==> src/rtl/wb_pkg.sv <==
// Shared definitions for the register-file write arbiter: register select width,
// default geometry and the queue entry layout.
package wb_pkg;

    localparam int REG_BITS  = 3;
    localparam int DEF_WIDTH = 16;
    localparam int DEF_DEPTH = 4;

    typedef struct packed {
        logic [REG_BITS-1:0]  regsel;
        logic [DEF_WIDTH-1:0] data;
    } wb_entry_t;

endpackage

==> src/rtl/wb_fifo.sv <==
// In-order write queue with two push ports (push0 lands ahead of push1), one pop
// port, and an oldest-first view of every slot for the hazard/bypass search.
module wb_fifo
    import wb_pkg::*;
#(
    parameter int  DEPTH   = DEF_DEPTH,
    parameter type entry_t = wb_entry_t,
    localparam int PW      = $clog2(DEPTH)
)(
    input  logic               clk,
    input  logic               rst,
    input  logic               push0,
    input  entry_t             din0,
    input  logic               push1,
    input  entry_t             din1,
    input  logic               pop,
    output entry_t             head,
    output logic [PW:0]        count,
    output entry_t [DEPTH-1:0] view,
    output logic [DEPTH-1:0]   view_vld
);

    entry_t        mem [DEPTH];
    logic [PW-1:0] rptr;
    logic [PW-1:0] wptr;
    logic [PW-1:0] wptr1;
    logic [1:0]    npush;

    assign npush = {1'b0, push0} + {1'b0, push1};
    // push1 takes the slot after push0 when both arrive together
    assign wptr1 = push0 ? wptr + PW'(1) : wptr;
    assign head  = mem[rptr];

    always_ff @(posedge clk) begin
        if (push0) mem[wptr]  <= din0;
        if (push1) mem[wptr1] <= din1;
    end

    always_ff @(posedge clk) begin
        if (!rst) begin
            rptr  <= '0;
            wptr  <= '0;
            count <= '0;
        end else begin
            rptr  <= rptr + PW'(pop);
            wptr  <= wptr + PW'(npush);
            count <= count + (PW+1)'(npush) - (PW+1)'(pop);
        end
    end

    always_comb begin
        for (int i = 0; i < DEPTH; i++) begin
            view[i]     = mem[rptr + PW'(i)];
            view_vld[i] = (PW+1)'(i) < count;
        end
    end

endmodule

==> src/rtl/wb_arbiter.sv <==
// Merges ALU and load results into a single registered register-file write port
// through an in-order queue, with a youngest-wins bypass query and WAW detection.
module wb_arbiter
    import wb_pkg::*;
#(
    parameter int WIDTH = DEF_WIDTH,
    parameter int DEPTH = DEF_DEPTH
)(
    input  logic                clk,
    input  logic                rst,
    input  logic                alu_valid,
    input  logic [REG_BITS-1:0] alu_regsel,
    input  logic [WIDTH-1:0]    alu_data,
    output logic                alu_ready,
    input  logic                mem_valid,
    input  logic [REG_BITS-1:0] mem_regsel,
    input  logic [WIDTH-1:0]    mem_data,
    output logic                mem_ready,
    output logic                write,
    output logic [REG_BITS-1:0] writeregsel,
    output logic [WIDTH-1:0]    writedata,
    input  logic [REG_BITS-1:0] q_regsel,
    output logic                q_hit,
    output logic [WIDTH-1:0]    q_data,
    output logic                busy,
    output logic                err
);

    localparam int PW = $clog2(DEPTH);

    typedef struct packed {
        logic [REG_BITS-1:0] regsel;
        logic [WIDTH-1:0]    data;
    } entry_t;

    entry_t             head;
    entry_t             mem_ent;
    entry_t             alu_ent;
    entry_t [DEPTH-1:0] view;
    logic [DEPTH-1:0]   view_vld;
    logic [PW:0]        count;
    logic [PW:0]        free_after;
    logic               pop;
    logic               mem_ok;
    logic               alu_ok;
    logic               mem_push;
    logic               alu_push;
    logic               hit;
    logic [WIDTH-1:0]   hit_data;

    assign mem_ent = '{regsel: mem_regsel, data: mem_data};
    assign alu_ent = '{regsel: alu_regsel, data: alu_data};

    // Slots available once this cycle's head has left; the load result claims first.
    assign pop        = (count != '0);
    assign free_after = (PW+1)'(DEPTH) - count + (PW+1)'(pop);
    assign mem_ok     = (free_after != '0);
    assign alu_ok     = ((free_after - (PW+1)'(mem_valid & mem_ok)) != '0);

    assign mem_ready = ~rst | mem_ok;
    assign alu_ready = ~rst | alu_ok;
    assign mem_push  = rst & mem_valid & mem_ok;
    assign alu_push  = rst & alu_valid & alu_ok;

    wb_fifo #(
        .DEPTH   (DEPTH),
        .entry_t (entry_t)
    ) u_fifo (
        .clk      (clk),
        .rst      (rst),
        .push0    (mem_push),
        .din0     (mem_ent),
        .push1    (alu_push),
        .din1     (alu_ent),
        .pop      (pop),
        .head     (head),
        .count    (count),
        .view     (view),
        .view_vld (view_vld)
    );

    // Output register stage: drives the register file one cycle after dequeue
    always_ff @(posedge clk) begin
        if (!rst) begin
            write       <= 1'b0;
            writeregsel <= '0;
            writedata   <= '0;
        end else begin
            write <= pop;
            if (pop) begin
                writeregsel <= head.regsel;
                writedata   <= head.data;
            end
        end
    end

    always_ff @(posedge clk) begin
        if (!rst)
            err <= 1'b0;
        else if (mem_push && alu_push && (mem_regsel == alu_regsel))
            err <= 1'b1;
    end

    // Scan oldest to youngest so the last match is the youngest writer.
    always_comb begin
        hit      = write && (writeregsel == q_regsel);
        hit_data = hit ? writedata : '0;
        for (int i = 0; i < DEPTH; i++) begin
            if (view_vld[i] && (view[i].regsel == q_regsel)) begin
                hit      = 1'b1;
                hit_data = view[i].data;
            end
        end
    end

    assign q_hit  = rst & hit;
    assign q_data = q_hit ? hit_data : '0;
    assign busy   = rst & (pop | write);

endmodule

==> config.mk <==
export PLATFORM = asap7
export DESIGN_NAME = wb_arbiter
export DESIGN_NICKNAME = d
export VERILOG_FILES = /design/src/rtl/wb_pkg.sv /design/src/rtl/wb_fifo.sv /design/src/rtl/wb_arbiter.sv
export SDC_FILE = /design/constraint.sdc
export NUM_CORES = 1
export LEC_CHECK = 0
export BUFFER_PORTS_ARGS = -buffer_cell BUFx2_ASAP7_75t_R
export CORE_MARGIN = 1
export CORE_UTILIZATION = 55
export CORNER = TC
export DETAILED_ROUTE_END_ITERATION = 8
export PLACE_DENSITY = 0.75
export SLEW_MARGIN = 20
export SYNTH_ARGS = -nofsm -noshare
export SYNTH_HDL_FRONTEND = slang
export SYNTH_HIERARCHICAL = 1
export SYNTH_MINIMUM_KEEP_SIZE = 0
export SYNTH_SLANG_ARGS = --single-unit
==> constraint.sdc <==
# times in ps, capacitances in fF
create_clock -name clk -period 410 [get_ports clk]
set_input_delay 0 -clock clk [delete_from_list [all_inputs] [get_ports clk]]
set_output_delay 0 -clock clk [all_outputs]
set_load 1 [all_outputs]
==> flow_metrics.py, run 1 <==
metrics = {
    "outcome": {
        "outcome": "finished with violations",
        "violations": "negative setup slack",
    },
    "power_and_ir_drop": {
        "powerDensity_mw_per_mm2": 19300,
        "irDropWorstVdd_v": 0.00687,
        "p_leak_nw": 132,
    },
    "floorplan": {
        "die_x_um": 17.6,
        "core_um2": 239,
        "die_height_um": 17.6,
        "die_area_um2": 308,
        "num_io_pins": 86,
        "start_util": 0.559,
        "num_rows": 57,
    },
    "yosys": {
        "synthFlopType": "DFFHQNx1",
        "synth-seq-cells": 104,
        "netlist_area_um2": 133,
        "yosysSeqAreaShare": 0.228,
        "synth.top_cell.area_share": 0.228,
        "synthesis.nets": 1211,
        "synth_comb_area_leader": "compound AO/OA/AOI/OAI gates",
        "synth_area_leader_cell": "DFFHQNx1",
        "synth-simple-area-share": 0.211,
        "yosys_warnings": 33,
        "async_reset_ff_frac": 0,
        "synth_cell_types": 33,
        "syn_avg_cell_area_um2": 0.114,
        "synth_compound_area_frac": 0.391,
        "synth_area_leaders": "DFFHQNx1 23%, OA21x2 10%, NAND2x1 9.9%",
        "synth-xor-area-share": 0.0402,
        "yosysMostFrequentCell": "NAND2x1",
        "synthTopCellsByCount": "151 x NAND2x1, 136 x AO21x1, 135 x OA21x2, 127 x INVx1, 110 x OA211x2",
        "synth_fa_ha_area_frac": 0.00306,
        "synth_cells": 1164,
    },
    "cells_and_area": {
        "fin_nets": 1390,
        "fin_cells": 1462,
        "syn2layout_area_growth_pct": 14.7,
        "drive_gt1_frac": 0.497,
        "finish.instance_area_um2": 153,
        "fillers": 1271,
        "n_antenna_cell": 0,
    },
    "clock_tree": {
        "cts_max_level": 3,
        "cts_root_buffer": "BUFx4",
        "insertion_delay_ps": 71,
        "tritoncts": "done",
        "clockBufferDepth": 2,
        "cts_sinks": 104,
        "numCtsBuffers": 9,
        "path_clk_slew_ps": 35,
    },
    "global_route": {
        "overflow": 0,
        "grt_max_degree": 83,
        "grt_pass1_vias": 9296,
        "grt_first_pass_wirelength_um": 4620,
        "groute.usage.overall": 0.114,
    },
    "detailed_routing": {
        "wl_m3_um": 1320,
        "drt_wl_total_um": 3010,
        "wl_per_cell_um": 2.06,
        "drtAntennaViolNets": 0,
        "drt-initial-drc-count": 284,
        "wl_m4_um": 313,
        "wl_m2_um": 1330,
        "vias": 11000,
        "drcViolationCount": 0,
        "drt-vias-per-instance": 7.52,
        "first_pass_iters": 4,
    },
    "sta": {
        "rsz0062_at_grt": "yes",
        "worst_slack_ps": -70.3,
        "final.setup.tns_ps": -1073,
        "timing.slew.headroom": 0.554,
        "setup_viol": 17,
        "period_minus_slack_ps": 480,
        "fin_crit_sh": 1.17,
        "hold_viol": 0,
        "worstMarginPinSlew_ps": 143,
        "whs_ps": 4.38,
        "drv_slew": 0,
        "fmax_mhz": 2080,
        "fin_skew_ps": 5.79,
    },
    "place": {
        "place_hpwl_um": 2190,
        "gp_congestion": 0.606,
        "dp_slack_ps": 6.70,
        "place_inst": 1280,
        "numPortBuffers": 85,
        "placed_cell_area_um2": 136,
    },
    "worst_setup_path": {
        "startpoint_type": "flip-flop",
        "crit_start": "u_fifo/rptr[0]$_SDFF_PN0_",
        "path_class": "reg -> out",
        "r2r_slack_ps": 16,
        "reg2reg_from": "u_fifo/count[1]$_SDFF_PN0_",
        "endpoint_kind": "output port",
        "r2r-end": "u_fifo/mem[1][11]$_DFFE_PP_",
        "r2r_cells": 12,
        "cp.arrival_ps": 480,
        "crit_fanout": 82,
        "required_ps": 410,
    },
    "hold_path": {
        "min_from": "alu_data[15]",
        "hold_depth": 5,
        "hold_class": "in -> reg",
        "hold_end": "u_fifo/mem[3][15]$_DFFE_PP_",
    },
    "job": {
        "max_cap_viol_count": 0,
    },
}
cells in the final DEF, fill, tap and decap left out, types with 10 or more instances in the layout:
cell type / synthesis / layout
BUFx2: 102 / 222
NAND2x1: 151 / 147
AO21x1: 136 / 136
OA21x2: 135 / 135
INVx1: 127 / 125
OA211x2: 110 / 110
DFFHQNx1: 104 / 102
OR4x1: 50 / 50
BUFx3: 6 / 50
AO211x2: 38 / 38
AND3x1: 27 / 27
OR3x1: 25 / 25
OR2x2: 21 / 21
XNOR2x2: 20 / 20
NOR2x1: 20 / 20
AOI21x1: 19 / 19
AO221x1: 16 / 16
BUFx6f: 16 / 14
AND2x2: 10 / 10
what timing repair did:
item	in CTS	in global routing
endpoints found under the setup margin	17	27
cloned	1	6
hold buffers	148	3
endpoints found under the hold margin	81	4
setup buffers	4	4
pin swaps	0	5
gates resized for setup	11	43
registers in the layout (all words and copies together), names as in the netlist:
| name | flops |
|---|---|
| write | 1 |
| writeregsel | 3 |
| err | 1 |
| u_fifo/count | 3 |
| writedata | 16 |
| u_fifo/wptr | 2 |
| u_fifo/mem | 76 |
| u_fifo/rptr | 2 |
cell type report:
type,instances,area (um^2),area share
Multi-Input combinational cell,802,86.3,0.565
Sequential cell,104,30.4,0.199
Timing Repair Buffer,296,24.4,0.160
Inverter,130,5.83,0.0381
Tap cell,114,3.32,0.0217
Clock inverter,6,1.62,0.0106
Clock buffer,10,1.04,0.00677
stage by stage:
stage / total power [mW] / utilization
floorplan: 2.46 / -
global placement: 2.59 / 0.571
finish: 2.94 / 0.641
CTS: 2.87 / 0.631
detailed placement: 2.60 / 0.571
global route: 3.05 / 0.641
critical path: stages (launching register included):
cell and delay (ps):
DFFHQNx3 94, BUFx12f 30, BUFx10 37, NAND2x2 27, OA21x2 26, AO21x1 24, NAND2x1 10, OR4x1 38
OA211x2 37, AO221x1 32, AOI21x1 13, BUFx3 19
cells by family (layout without fill, tap and decap cells):
family | count (synthesis) | count (layout)
AOI/OAI and AO/OA | 456 | 456
and+or+nand+nor | 311 | 311
buffers and inverters | 258 | 442
DFF | 104 | 104
xor gates and xnor gates | 33 | 33
adders and majority gates | 2 | 2
power by group:
| group | switching, mW | internal [mW] | total [mW] |
|---|---|---|---|
| combinational | 0.948 | 1.10 | 2.05 |
| clock | 0.126 | 0.0580 | 0.184 |
| sequential | 0.147 | 0.568 | 0.715 |
worst max-delay path by stage:
stage	to	slack (ps)	cells past startpoint
floorplan	q_data[10]	3	12
global placement	q_data[9]	10	10
detailed placement	q_data[11]	7	10
CTS	q_data[11]	-62	11
global route	q_data[12]	-77	11
finish	q_data[11]	-70	11
per-layer routing:
layer / track usage / up-vias / share of wire
M5: 0.0235 / 0 / 0.017
M3: 0.202 / 682 / 0.44
M2: 0.312 / 5888 / 0.44
M6: 0 / 0 / 0
M7: 0 / - / 0
M4: 0.0189 / 41 / 0.10
M1: - / 4387 / -
Note: power is estimated with default switching activity, not from simulation.
==> run 2, diff against run 1 <==
TNS_END_PERCENT = 20   (was default)
==> flow_metrics.py, run 2 (same netlist as run 1, synthesis figures left out) <==
metrics = {
    "clock_tree": {
        "tritoncts": "done",
        "clockBufferDepth": 2,
        "insertion_delay_ps": 70,
        "cts_max_level": 3,
        "numCtsBuffers": 9,
        "cts_root_buffer": "BUFx4",
        "path_clk_slew_ps": 37,
        "cts_sinks": 104,
    },
    "floorplan": {
        "die_height_um": 17.6,
        "num_rows": 57,
        "core_um2": 239,
        "start_util": 0.559,
        "die_x_um": 17.6,
        "die_area_um2": 308,
        "num_io_pins": 86,
    },
    "cells_and_area": {
        "final_util": 0.640,
        "fin_nets": 1377,
        "drive_gt1_frac": 0.503,
        "layout_common_cells": "231 x BUFx2, 135 x OA21x2, 135 x AO21x1",
        "largest_reg_flops": 76,
        "regMostFlops": "u_fifo/mem",
        "fillers": 1283,
        "n_antenna_cell": 0,
        "finish.instance_area_um2": 153,
        "layout_commonest_cell": "BUFx2",
        "syn2layout_area_growth_pct": 14.6,
        "top_regs": "u_fifo/mem x76, writedata x16",
    },
    "sta": {
        "timing.slew.headroom": 0.573,
        "worstMarginPinSlew_ps": 137,
        "drv_slew": 0,
        "fmax_mhz": 2120,
        "fin_skew_ps": 5.63,
        "period_minus_slack_ps": 471,
        "worst_slack_ps": -61.1,
        "fin_crit_sh": 1.15,
        "rsz0062_at_grt": "yes",
        "hold_viol": 0,
        "setup_viol": 17,
    },
    "detailed_routing": {
        "drcViolationCount": 0,
        "wl_m2_um": 1320,
        "wl_per_cell_um": 2.04,
        "wl_m3_um": 1290,
        "drtAntennaViolNets": 0,
        "drt_wl_total_um": 2960,
        "drt-vias-per-instance": 7.48,
        "first_pass_iters": 4,
        "routed.top_layer": "M5",
        "vias": 10800,
        "drt-initial-drc-count": 242,
        "wl_m4_um": 304,
    },
    "power_and_ir_drop": {
        "irDropWorstVdd_v": 0.00870,
        "swShare": 0.417,
        "p_sw_mw": 1.23,
        "power_mw": 2.94,
        "p_clk_frac": 0.062,
        "p_leak_nw": 131,
        "pwr-share-comb": 0.693,
        "power_frac_seq": 0.245,
        "powerDensity_mw_per_mm2": 19300,
        "p_int_mw": 1.72,
    },
    "hold_path": {
        "hold_end": "u_fifo/mem[0][8]$_DFFE_PP_",
        "hold_depth": 5,
        "hold_class": "in -> reg",
        "min_from": "mem_data[8]",
    },
    "place": {
        "gp_congestion": 0.597,
        "dp_slack_ps": 11.0,
        "placed_cell_area_um2": 136,
        "place_hpwl_um": 2160,
        "numPortBuffers": 85,
    },
    "global_route": {
        "grt_first_pass_wirelength_um": 4570,
        "overflow": 0,
        "groute.usage.overall": 0.113,
        "grt_max_degree": 88,
        "grt_pass1_vias": 9295,
    },
    "worst_setup_path": {
        "crit_family": "compound AO/OA/AOI/OAI gates",
        "endpoint_kind": "output port",
        "path_buf_inv": 3,
        "path_cells": "BUFx12f, NAND2x2, OA211x2, AO21x1, XNOR2x2, AND4x2, BUFx12f, OA211x2, AO221x1, AOI21x1, BUFx2",
        "cp.arrival_ps": 471,
        "crit_fanout": 27,
        "startpoint_type": "flip-flop",
        "slowest_delay_ps": 87,
        "r2r_slack_ps": 18,
        "required_ps": 410,
        "cpMaxStageDelayCell": "DFFHQNx3",
        "r2r-end": "u_fifo/mem[2][10]$_DFFE_PP_",
        "reg2reg_from": "u_fifo/count[1]$_SDFF_PN0_",
        "r2r_cells": 12,
        "path_class": "reg -> out",
    },
    "outcome": {
        "outcome": "finished with violations",
        "violations": "negative setup slack",
    },
    "job": {
        "max_cap_viol_count": 0,
    },
}
-- run 2: worst reg2reg max path: cells and delay by family (launching register included) --
kind	cells	stage delay [ps]
compound gates	2	63
simple gates	4	112
buf+inv	6	148
flops	1	60
-- run 2: worst max-delay path by stage --
stage,slack (ps),start,depth (start not counted),end
6_report,-61,u_fifo/rptr[0]$_SDFF_PN0_,11,q_data[12]
5_1_grt,-69,u_fifo/rptr[0]$_SDFF_PN0_,11,q_data[14]
3_3_place_gp,18,u_fifo/rptr[0]$_SDFF_PN0_,11,q_data[10]
4_1_cts,-50,u_fifo/rptr[0]$_SDFF_PN0_,11,q_data[12]
3_5_place_dp,11,u_fifo/rptr[0]$_SDFF_PN0_,11,q_data[12]
2_1_floorplan,-4,u_fifo/rptr[0]$_SDFF_PN0_,12,q_data[10]
-- run 2: timing repair --
action,4_1_cts,5_1_grt
gates cloned,1,4
pin swaps,2,4
setup endpoints to repair,17,37
hold endpoints to repair,84,7
hold buffers,144,5
gates resized for setup,12,23
setup buffers,4,2
-- run 2: power by group through the flow --
stage          logic [mW]  clock network, mW  registers (mW)
6_report             2.04              0.183           0.721
4_1_cts              1.98              0.183           0.708
2_1_floorplan        1.76                  0           0.697
5_1_grt              2.13              0.192           0.729
3_3_place_gp         1.85                  0           0.721
3_5_place_dp         1.87                  0           0.722
-- run 2: per-stage QoR --
stage / setup TNS [ps] / hold WS [ps] / cells
after global placement: 0 / 41.4 / 1273
after CTS: -812 / 0.0683 / 1438
after global routing: -1122 / -0.147 / 1449
final: -937 / 1.98 / 1449
after detailed placement: 0 / 42.1 / 1273
after floorplan: -32.1 / 1.85 / 1164
-- run 2: area by class of cell --
type / count / area (um^2) / area share
multi-input combinational: 802 / 87.1 / 0.570
sequential: 104 / 30.4 / 0.199
inverter: 130 / 5.82 / 0.0381
clock buffer: 10 / 1.04 / 0.00678
tap: 114 / 3.32 / 0.0218
timing repair buffer: 283 / 23.5 / 0.154
clock inverter: 6 / 1.65 / 0.0108
-- run 2: routing by layer --
metal / GRT usage / vias up
M7: 0 / -
M6: 0 / 0
M5: 0.0207 / 0
M4: 0.0198 / 38
M3: 0.202 / 628
M2: 0.308 / 5811
M1: - / 4360
==> run 3, diff against run 2 <==
CORE_UTILIZATION = 42   (was 55)
PLACE_DENSITY = 0.6   (was 0.75)
==> flow_metrics.py, run 3 (same netlist as run 1, synthesis figures left out) <==
metrics = {
    "worst_setup_path": {
        "r2r_cells": 13,
        "cpMaxStageDelayCell": "DFFHQNx3",
        "crit_start": "u_fifo/rptr[0]$_SDFF_PN0_",
        "crit_fanout": 24,
        "startpoint_type": "flip-flop",
        "r2r_slack_ps": 15,
        "cp.arrival_ps": 474,
        "r2r-end": "u_fifo/wptr[1]$_SDFF_PN0_",
        "path_buf_inv": 5,
        "endpoint_kind": "output port",
        "crit_family": "compound AO/OA/AOI/OAI gates",
        "path_class": "reg -> out",
        "required_ps": 410,
        "path_cells": "BUFx12f, BUFx6f, BUFx6f, NAND2x2, OA211x2, AO21x1, XNOR2x2, AND4x2, BUFx12f, OA211x2, AO221x1, AOI21x1, BUFx2",
        "reg2reg_from": "u_fifo/count[1]$_SDFF_PN0_",
        "slowest_delay_ps": 75,
    },
    "power_and_ir_drop": {
        "p_sw_mw": 1.22,
        "irDropWorstVdd_v": 0.00469,
        "pwr-share-comb": 0.697,
        "powerDensity_mw_per_mm2": 19200,
        "p_int_mw": 1.73,
        "p_clk_frac": 0.059,
        "power_frac_seq": 0.243,
        "swShare": 0.415,
        "p_leak_nw": 132,
    },
    "floorplan": {
        "core_um2": 312,
        "start_util": 0.427,
        "die_x_um": 19.8,
        "die_height_um": 19.8,
        "die_area_um2": 392,
        "num_rows": 65,
        "num_io_pins": 86,
    },
    "sta": {
        "fin_crit_sh": 1.16,
        "drv_slew": 0,
        "rsz0062_at_grt": "yes",
        "fmax_mhz": 2110,
        "timing.slew.headroom": 0.560,
        "worst_slack_ps": -63.7,
        "fin_skew_ps": 4.72,
        "hold_viol": 0,
        "setup_viol": 17,
        "period_minus_slack_ps": 474,
        "worstMarginPinSlew_ps": 141,
    },
    "cells_and_area": {
        "drive_gt1_frac": 0.506,
        "largest_reg_flops": 76,
        "fin_nets": 1388,
        "syn2layout_area_growth_pct": 15.0,
        "layout_commonest_cell": "BUFx2",
        "n_antenna_cell": 0,
        "top_regs": "u_fifo/mem x76, writedata x16",
        "finish.instance_area_um2": 153,
        "regMostFlops": "u_fifo/mem",
        "layout_common_cells": "233 x BUFx2, 136 x AO21x1, 135 x NAND2x1, 135 x OA21x2, 124 x INVx1",
    },
    "place": {
        "numPortBuffers": 85,
        "placed_cell_area_um2": 137,
        "place_hpwl_um": 2310,
        "gp_congestion": 0.550,
        "dp_slack_ps": 14.2,
    },
    "hold_path": {
        "hold_end": "u_fifo/mem[1][6]$_DFFE_PP_",
        "hold_depth": 5,
        "min_from": "alu_data[6]",
        "hold_class": "in -> reg",
    },
    "global_route": {
        "grt_max_degree": 61,
        "overflow": 0,
        "grt_pass1_vias": 9285,
        "grt_first_pass_wirelength_um": 4820,
        "groute.usage.overall": 0.0952,
    },
    "detailed_routing": {
        "drt-initial-drc-count": 260,
        "vias": 10800,
        "drt-vias-per-instance": 7.35,
        "first_pass_iters": 4,
        "drtAntennaViolNets": 0,
        "drt_wl_total_um": 3160,
        "wl_per_cell_um": 2.14,
        "drcViolationCount": 0,
    },
    "clock_tree": {
        "cts_sinks": 104,
        "cts_root_buffer": "BUFx4",
        "path_clk_slew_ps": 34,
        "clockBufferDepth": 2,
        "numCtsBuffers": 9,
        "cts_max_level": 3,
        "insertion_delay_ps": 69,
        "tritoncts": "done",
    },
    "outcome": {
        "outcome": "finished with violations",
        "violations": "negative setup slack",
    },
    "job": {
        "max_cap_viol_count": 0,
    },
}
## run 3: metrics by stage
step	hold WS (ps)	util	cells	power, mW	setup TNS [ps]
after floorplan	1.85	-	1164	2.46	-32.1
after global placement	30.6	0.438	1291	2.60	0
after detailed placement	31.4	0.438	1291	2.61	0
after CTS	0.209	0.483	1460	2.89	-716
after global routing	0.120	0.492	1476	3.07	-1264
final	4.55	0.492	1476	2.95	-1011
## run 3: power groups by stage
stage	sequential, mW	combinational, mW	clock, mW
after floorplan	0.697	1.76	0
after global placement	0.723	1.88	0
after detailed placement	0.722	1.89	0
after CTS	0.709	2.00	0.177
after global routing	0.728	2.16	0.185
final	0.718	2.06	0.175
## run 3: worst max-delay path by stage
stage / end / slack (ps) / cells past startpoint
floorplan: q_data[10] / -4 / 12
global placement: q_data[12] / 19 / 11
detailed placement: q_data[12] / 14 / 11
CTS: q_data[0] / -45 / 10
global route: q_data[7] / -77 / 12
finish: q_data[7] / -64 / 13
## run 3: timing repair
item,CTS,global route
hold buffers,150,5
setup buffers,2,10
gates resized for setup,17,25
endpoints found under the hold margin,81,5
pin swaps,1,15
gates cloned,1,1
endpoints found under the setup margin,17,39
## run 3: metal layers
layer,routed length [um],global-route usage,vias to the layer above
M1,-,-,4383
M2,1540,0.269,5871
M3,1310,0.161,550
M4,261,0.0166,38
M5,53,0.0196,0
M6,0,0,0
M7,0,0,-
## run 3: layout make-up
| class | count | area, um^2 |
|---|---|---|
| clock buffers | 11 | 1.15 |
| repair buffers | 294 | 24.4 |
| fillers | 1735 | 158 |
| clock inverters | 5 | 0.773 |
| flip-flops and latches | 104 | 30.4 |
| inverters | 130 | 5.83 |
| well taps | 130 | 3.79 |
| multi-input cells | 802 | 87.0 |
## run 3: worst register-to-register path: stages (launching register included)
cell	delay [ps]
DFFHQNx1	60
INVx1	22
INVx1	13
AND2x2	27
NAND2x1	11
AND3x1	21
BUFx3	29
INVx5	17
FAx1	26
BUFx5	45
NAND2x1	21
BUFx3	40
AND3x1	34
BUFx2	18
